<file path="config.mk">
export PLATFORM = ihp-sg13g2
export DESIGN_NAME = uart_tx_arbiter
export DESIGN_NICKNAME = d
export VERILOG_FILES = /design/src/rtl/uart_tx_arbiter_pkg.sv /design/src/rtl/uart_tx_arbiter_rr_priority_picker.sv /design/src/rtl/uart_tx_arbiter.sv
export SDC_FILE = /design/constraint.sdc
export NUM_CORES = 1
export LEC_CHECK = 0
export ABC_AREA = 1
export BUFFER_PORTS_ARGS = -buffer_cell sg13g2_buf_2
export CAP_MARGIN = 20
export CORE_MARGIN = 20
export CORE_UTILIZATION = 59
export CTS_CLUSTER_DIAMETER = 60
export CTS_CLUSTER_SIZE = 5
export DETAILED_ROUTE_END_ITERATION = 12
export HOLD_SLACK_MARGIN = 0.03
export PLACE_DENSITY_LB_ADDON = 0.12
export SLEW_MARGIN = 20
export SYNTH_ARGS = -nofsm -noshare
export SYNTH_HDL_FRONTEND = slang
export SYNTH_SLANG_ARGS = --single-unit
</file>
<file path="constraint.sdc">
create_clock -name i_SysClock -period 3.75 [get_ports i_SysClock]
set_clock_uncertainty 0.05 [all_clocks]
set_input_delay 0.75 -clock i_SysClock [delete_from_list [all_inputs] [get_ports i_SysClock]]
set_output_delay 0.75 -clock i_SysClock [all_outputs]
set_load 0.1 [all_outputs]
</file>
<file path="src/rtl/uart_tx_arbiter_pkg.sv">
// uart_tx_arbiter_pkg: shared state encoding and frame-time helper for the uart_tx arbiter
package uart_tx_arbiter_pkg;

    typedef enum logic {
        IDLE = 1'b0,
        BUSY = 1'b1
    } arbState_t;

    // One 10-bit frame plus two bit-times of margin, in system clocks
    function automatic int frameCycles(input int sysClock, input int baudRate);
        return 12 * (sysClock / baudRate);
    endfunction

endpackage

</file>
<file path="src/rtl/uart_tx_arbiter_rr_priority_picker.sv">
// rr_priority_picker: picks the first set request at or after the pointer, wrapping modulo NUM_REQ
module rr_priority_picker #(
    parameter int NUM_REQ = 4
) (
    input  logic [NUM_REQ-1:0]         i_ReqVec,
    input  logic [$clog2(NUM_REQ)-1:0] i_Ptr,
    output logic [NUM_REQ-1:0]         o_WinOneHot,
    output logic [$clog2(NUM_REQ)-1:0] o_WinIdx
);
    localparam int IW = $clog2(NUM_REQ);

    // Walk offsets from farthest to nearest so the nearest hit is written last
    always_comb begin
        o_WinIdx = '0;
        for (int i = NUM_REQ - 1; i >= 0; i--) begin
            if (i_ReqVec[(int'(i_Ptr) + i) % NUM_REQ]) o_WinIdx = IW'((int'(i_Ptr) + i) % NUM_REQ);
        end
        o_WinOneHot = |i_ReqVec ? NUM_REQ'(1) << o_WinIdx : '0;
    end

endmodule

</file>
<file path="src/rtl/uart_tx_arbiter.sv">
// uart_tx_arbiter: round-robin sharing of one uart_tx among NUM_REQ byte producers, with a frame watchdog
module uart_tx_arbiter
    import uart_tx_arbiter_pkg::*;
#(
    parameter int NUM_REQ        = 4,
    parameter int SYS_CLOCK      = 50000000,
    parameter int UART_BAUDRATE  = 115200,
    parameter int TIMEOUT_CYCLES = frameCycles(SYS_CLOCK, UART_BAUDRATE)
) (
    input  logic                 i_SysClock,
    input  logic                 i_Reset,
    input  logic [NUM_REQ-1:0]   i_ReqValid,
    input  logic [NUM_REQ*8-1:0] i_ReqByte,
    output logic [NUM_REQ-1:0]   o_ReqAck,
    output logic [NUM_REQ-1:0]   o_ReqDone,
    output logic [NUM_REQ-1:0]   o_Grant,
    output logic                 o_TxValid,
    output logic [7:0]           o_TxByte,
    input  logic                 i_TxDone,
    output logic                 o_Busy,
    output logic                 o_Timeout
);
    localparam int IW = $clog2(NUM_REQ);
    localparam int WW = $clog2(TIMEOUT_CYCLES + 1);

    arbState_t          state;
    logic [IW-1:0]      ptr;
    logic [IW-1:0]      owner;
    logic [IW-1:0]      winIdx;
    logic [NUM_REQ-1:0] winOneHot;
    logic [WW-1:0]      watchdog;
    logic               doneSeen;
    logic               wdExpired;

    rr_priority_picker #(.NUM_REQ(NUM_REQ)) picker (
        .i_ReqVec    (i_ReqValid),
        .i_Ptr       (ptr),
        .o_WinOneHot (winOneHot),
        .o_WinIdx    (winIdx)
    );

    // A done in the launch cycle cannot belong to the frame just started
    assign doneSeen  = i_TxDone && !o_TxValid;
    assign wdExpired = watchdog == WW'(TIMEOUT_CYCLES - 1);

    always_ff @(posedge i_SysClock) begin
        if (i_Reset) begin
            state     <= IDLE;
            ptr       <= '0;
            owner     <= '0;
            watchdog  <= '0;
            o_ReqAck  <= '0;
            o_ReqDone <= '0;
            o_Grant   <= '0;
            o_TxValid <= 1'b0;
            o_TxByte  <= 8'h00;
            o_Busy    <= 1'b0;
            o_Timeout <= 1'b0;
        end else begin
            o_TxValid <= 1'b0;
            o_ReqAck  <= '0;
            o_ReqDone <= '0;
            o_Timeout <= 1'b0;
            if (state == IDLE) begin
                if (|i_ReqValid) begin
                    owner     <= winIdx;
                    o_TxByte  <= i_ReqByte[{winIdx, 3'b000} +: 8];
                    o_TxValid <= 1'b1;
                    o_ReqAck  <= winOneHot;
                    o_Grant   <= winOneHot;
                    o_Busy    <= 1'b1;
                    watchdog  <= '0;
                    state     <= BUSY;
                end
            end else begin
                watchdog <= watchdog + 1'b1;
                if (doneSeen || wdExpired) begin
                    o_ReqDone <= doneSeen ? NUM_REQ'(1) << owner : '0;
                    o_Timeout <= !doneSeen;
                    ptr       <= owner == IW'(NUM_REQ - 1) ? '0 : owner + 1'b1;
                    o_Grant   <= '0;
                    o_Busy    <= 1'b0;
                    state     <= IDLE;
                end
            end
        end
    end

endmodule
</file>
==> reports/qor.yml <==
status: "complete, no violations"
firstDrtPassIters: 4
num_antenna_cells: 0
track_usage: 0.0749
synth_common_cells: "nand2_1, dfrbpq_1, nand3_1, a21oi_1, inv_1"
dieHeight_um: 125
totalNegativeSetupSlack_ps: 0
critPathLaunchType: "primary input"
path_cells: "buf_2 -> nand2_1 -> nand2_1 -> inv_1 -> o21ai_1 -> nand3_1 -> inv_1 -> buf_1 -> nand3_1 -> nand3_1 -> nor2b_1 -> nor2b_1"
nWellTaps: 0
start_util: 0.631
setup-violations-final: 0
reg2reg_to: "o_TxByte[6]"
post-place-ws_ps: 1630
yosysWarnings: 1
maxCapViolations: 0
clk_pin_slew_ps: 40
reg2reg_slack_ps: 1850
arrival_ps: 1980
drtIter0Drc: 147
grt_use_metal2: 0.206
r2r_cells: 13
ctsResizeCount: 0
ant_nets: 0
swShare: 0.257
antenna_found_initial: 0
drc: 0
ys_ff_latch: 41
clock-root-buffer: "buf_4"
p_int_mw: 0.779
power_frac_clock: 0.186
num_rows: 21
metal4_usage: 0.000903
seq_area_frac_synth: 0.475
routed_wl_um: 8280
gp_congestion: 0.523
vias: 2170
syn_inst: 291
critPathMaxStageDelay_ps: 200
wl_per_cell_um: 20.1
htreeDepth: 3
cts_made_buffers: 9
synth_top_area_cell: "dfrbpq_1"
synthTopCellsByArea: "dfrbpq_1, nand2_1, nand3_1"
grt_pass1_wl_um: 13200
max_slew_margin: 0.873
first_global_vias: 2131
syn_area_per_cell_um2: 14.5
hold_path.class: "flip-flop to flip-flop"
cts_buffer_depth: 2
cp_slowest_cell: "nand3_1"
drv_fanout: 0
layout_setup_ws_ps: 1820
core-area_mm2: 0.00671
die_w_um: 125
path_class: "primary input to flip-flop"
synth.distinct_cells: 30
clk_latency_ps: 230
end_kind: "flip-flop"
cts_tree: "done"
hold_end: "watchdog[0]"
worstHoldStart: "watchdog[0]"
max_freq_ghz: 0.517
critical_path_buf_inv_count: 4
clkSinkCount: 41
multi_input_area_mm2: 0.00187
hold_slack_ps: 271
post-synth-top-count-cell: "nand2_1"
p_seq_frac: 0.603
grt_busiest_layer: "Metal2"
area_growth_pct: 22.8
ir_worst_vdd_mv: 3.56
p_switching_mw: 0.270
nets: 446
crit_path_frequent_cell: "nand3_1"
fillCellCount: 330
drive_gt1_frac: 0.231
ctsHoldBuffers: 0
yosysTopAreaCellShare: 0.475
die-area_mm2: 0.0155
hpwl_um: 6770
p_leak_nw: 117
area.sequential_mm2: 0.00201
cts_setup_buffers: 0
hold_violations: 0
crit_fanout: 8
io_pins: 62
crit_family: "simple AND/OR/NAND/NOR gates"
metal3_usage: 0.106
port_buffers: 61
grt_overflow_total: 0
rsz0062_at_grt: "false"
reg2reg_from: "ptr[0]"
synth_flop_cell: "dfrbpq_1"
power_density_mw_per_mm2: 202
p_comb_frac: 0.211
grt_max_degree: 9
worst-slew-pin-transition_ps: 319
hold_depth: 1
synth_area_mm2: 0.00423
drv_slew: 0
cp.required_ps: 3790
viasPerCell: 5.27
fin_crit_sh: 0.516
fin_crit_ps: 1930
[final cells by class]
| cell class | count | area share |
|---|---|---|
| Multi-Input combinational cell | 206 | 0.360 |
| Inverter | 32 | 0.0360 |
| Timing Repair Buffer | 76 | 0.127 |
| Tie cell | 41 | 0.0573 |
| Sequential cell | 41 | 0.387 |
| Clock inverter | 7 | 0.00733 |
| Clock buffer | 9 | 0.0251 |
[per-stage QoR]
step | instance area, um2 | power (mW) | utilization | cells
6_report | 5190 | 1.05 | 0.775 | 412
2_1_floorplan | 4520 | 0.810 | - | 331
5_1_grt | 5190 | 1.09 | 0.775 | 412
3_3_place_gp | 5030 | 0.855 | 0.749 | 396
4_1_cts | 5190 | 1.05 | 0.775 | 412
3_5_place_dp | 5030 | 0.860 | 0.749 | 396
[layer usage]
metal | routed length, um | vias to the layer above | part of all wire
Metal1 | - | 1189 | -
Metal5 | 15 | - | 0.0018
Metal4 | 142 | 4 | 0.017
Metal3 | 3210 | 51 | 0.39
Metal2 | 4910 | 926 | 0.59
[worst max-delay path by stage]
stage | startpoint | end | slack (ps) | cells past startpoint
floorplan | i_ReqValid[3] | o_TxByte[4] | 2060 | 11
global placement | i_ReqValid[3] | o_TxByte[6] | 1710 | 12
detailed placement | i_ReqValid[3] | o_TxByte[6] | 1630 | 12
CTS | i_ReqValid[3] | o_TxByte[6] | 1850 | 12
global route | ptr[0] | o_TxByte[6] | 1700 | 13
finish | i_ReqValid[3] | o_TxByte[6] | 1820 | 12
[sequential cells by signal, summed over array words and instances (netlist names), 2 cells and up]
register	count
watchdog	13
o_TxByte	8
o_Grant	4
o_ReqAck	4
o_ReqDone	4
owner	2
ptr	2
[worst register-to-register path, delay by kind of cell, from the launching register on]
family                 cells  stage delay, ps
AOI/OAI and AO/OA          1              90
buffers and inverters      5             770
DFF                        1             230
and+or+nand+nor            7             630
[cell usage in the layout, fill, tap and decap left out, drive strengths merged]
| cell type | instances |
|---|---|
| buf | 85 |
| nor4 | 2 |
| a22oi | 6 |
| tiehi | 41 |
| nor3 | 15 |
| and2 | 4 |
| nand3 | 36 |
| a221oi | 1 |
| dfrbpq | 41 |
| xor2 | 1 |
| inv | 39 |
| nand2 | 54 |
| nor2 | 20 |
| nor2b | 19 |
| nand2b | 2 |
| o21ai | 10 |
| nand4 | 4 |
| xnor2 | 2 |
| a21oi | 30 |
[power by group through the flow]
stage / clock (mW) / combinational (mW) / sequential [mW]
2_1_floorplan: 0 / 0.103 / 0.707
3_3_place_gp: 0 / 0.216 / 0.639
3_5_place_dp: 0 / 0.220 / 0.640
4_1_cts: 0.199 / 0.221 / 0.633
5_1_grt: 0.218 / 0.239 / 0.634
6_report: 0.196 / 0.222 / 0.633
[cells by family after synthesis]
| logic type | share of synthesized area |
|---|---|
| AOI/OAI and AO/OA | 0.105 |
| xor gates and xnor gates | 0.0103 |
| other | 0.00172 |
| DFF | 0.475 |
| and+or+nand+nor | 0.327 |
| buffers and inverters | 0.0815 |
Power figures use the tool's default switching activity.
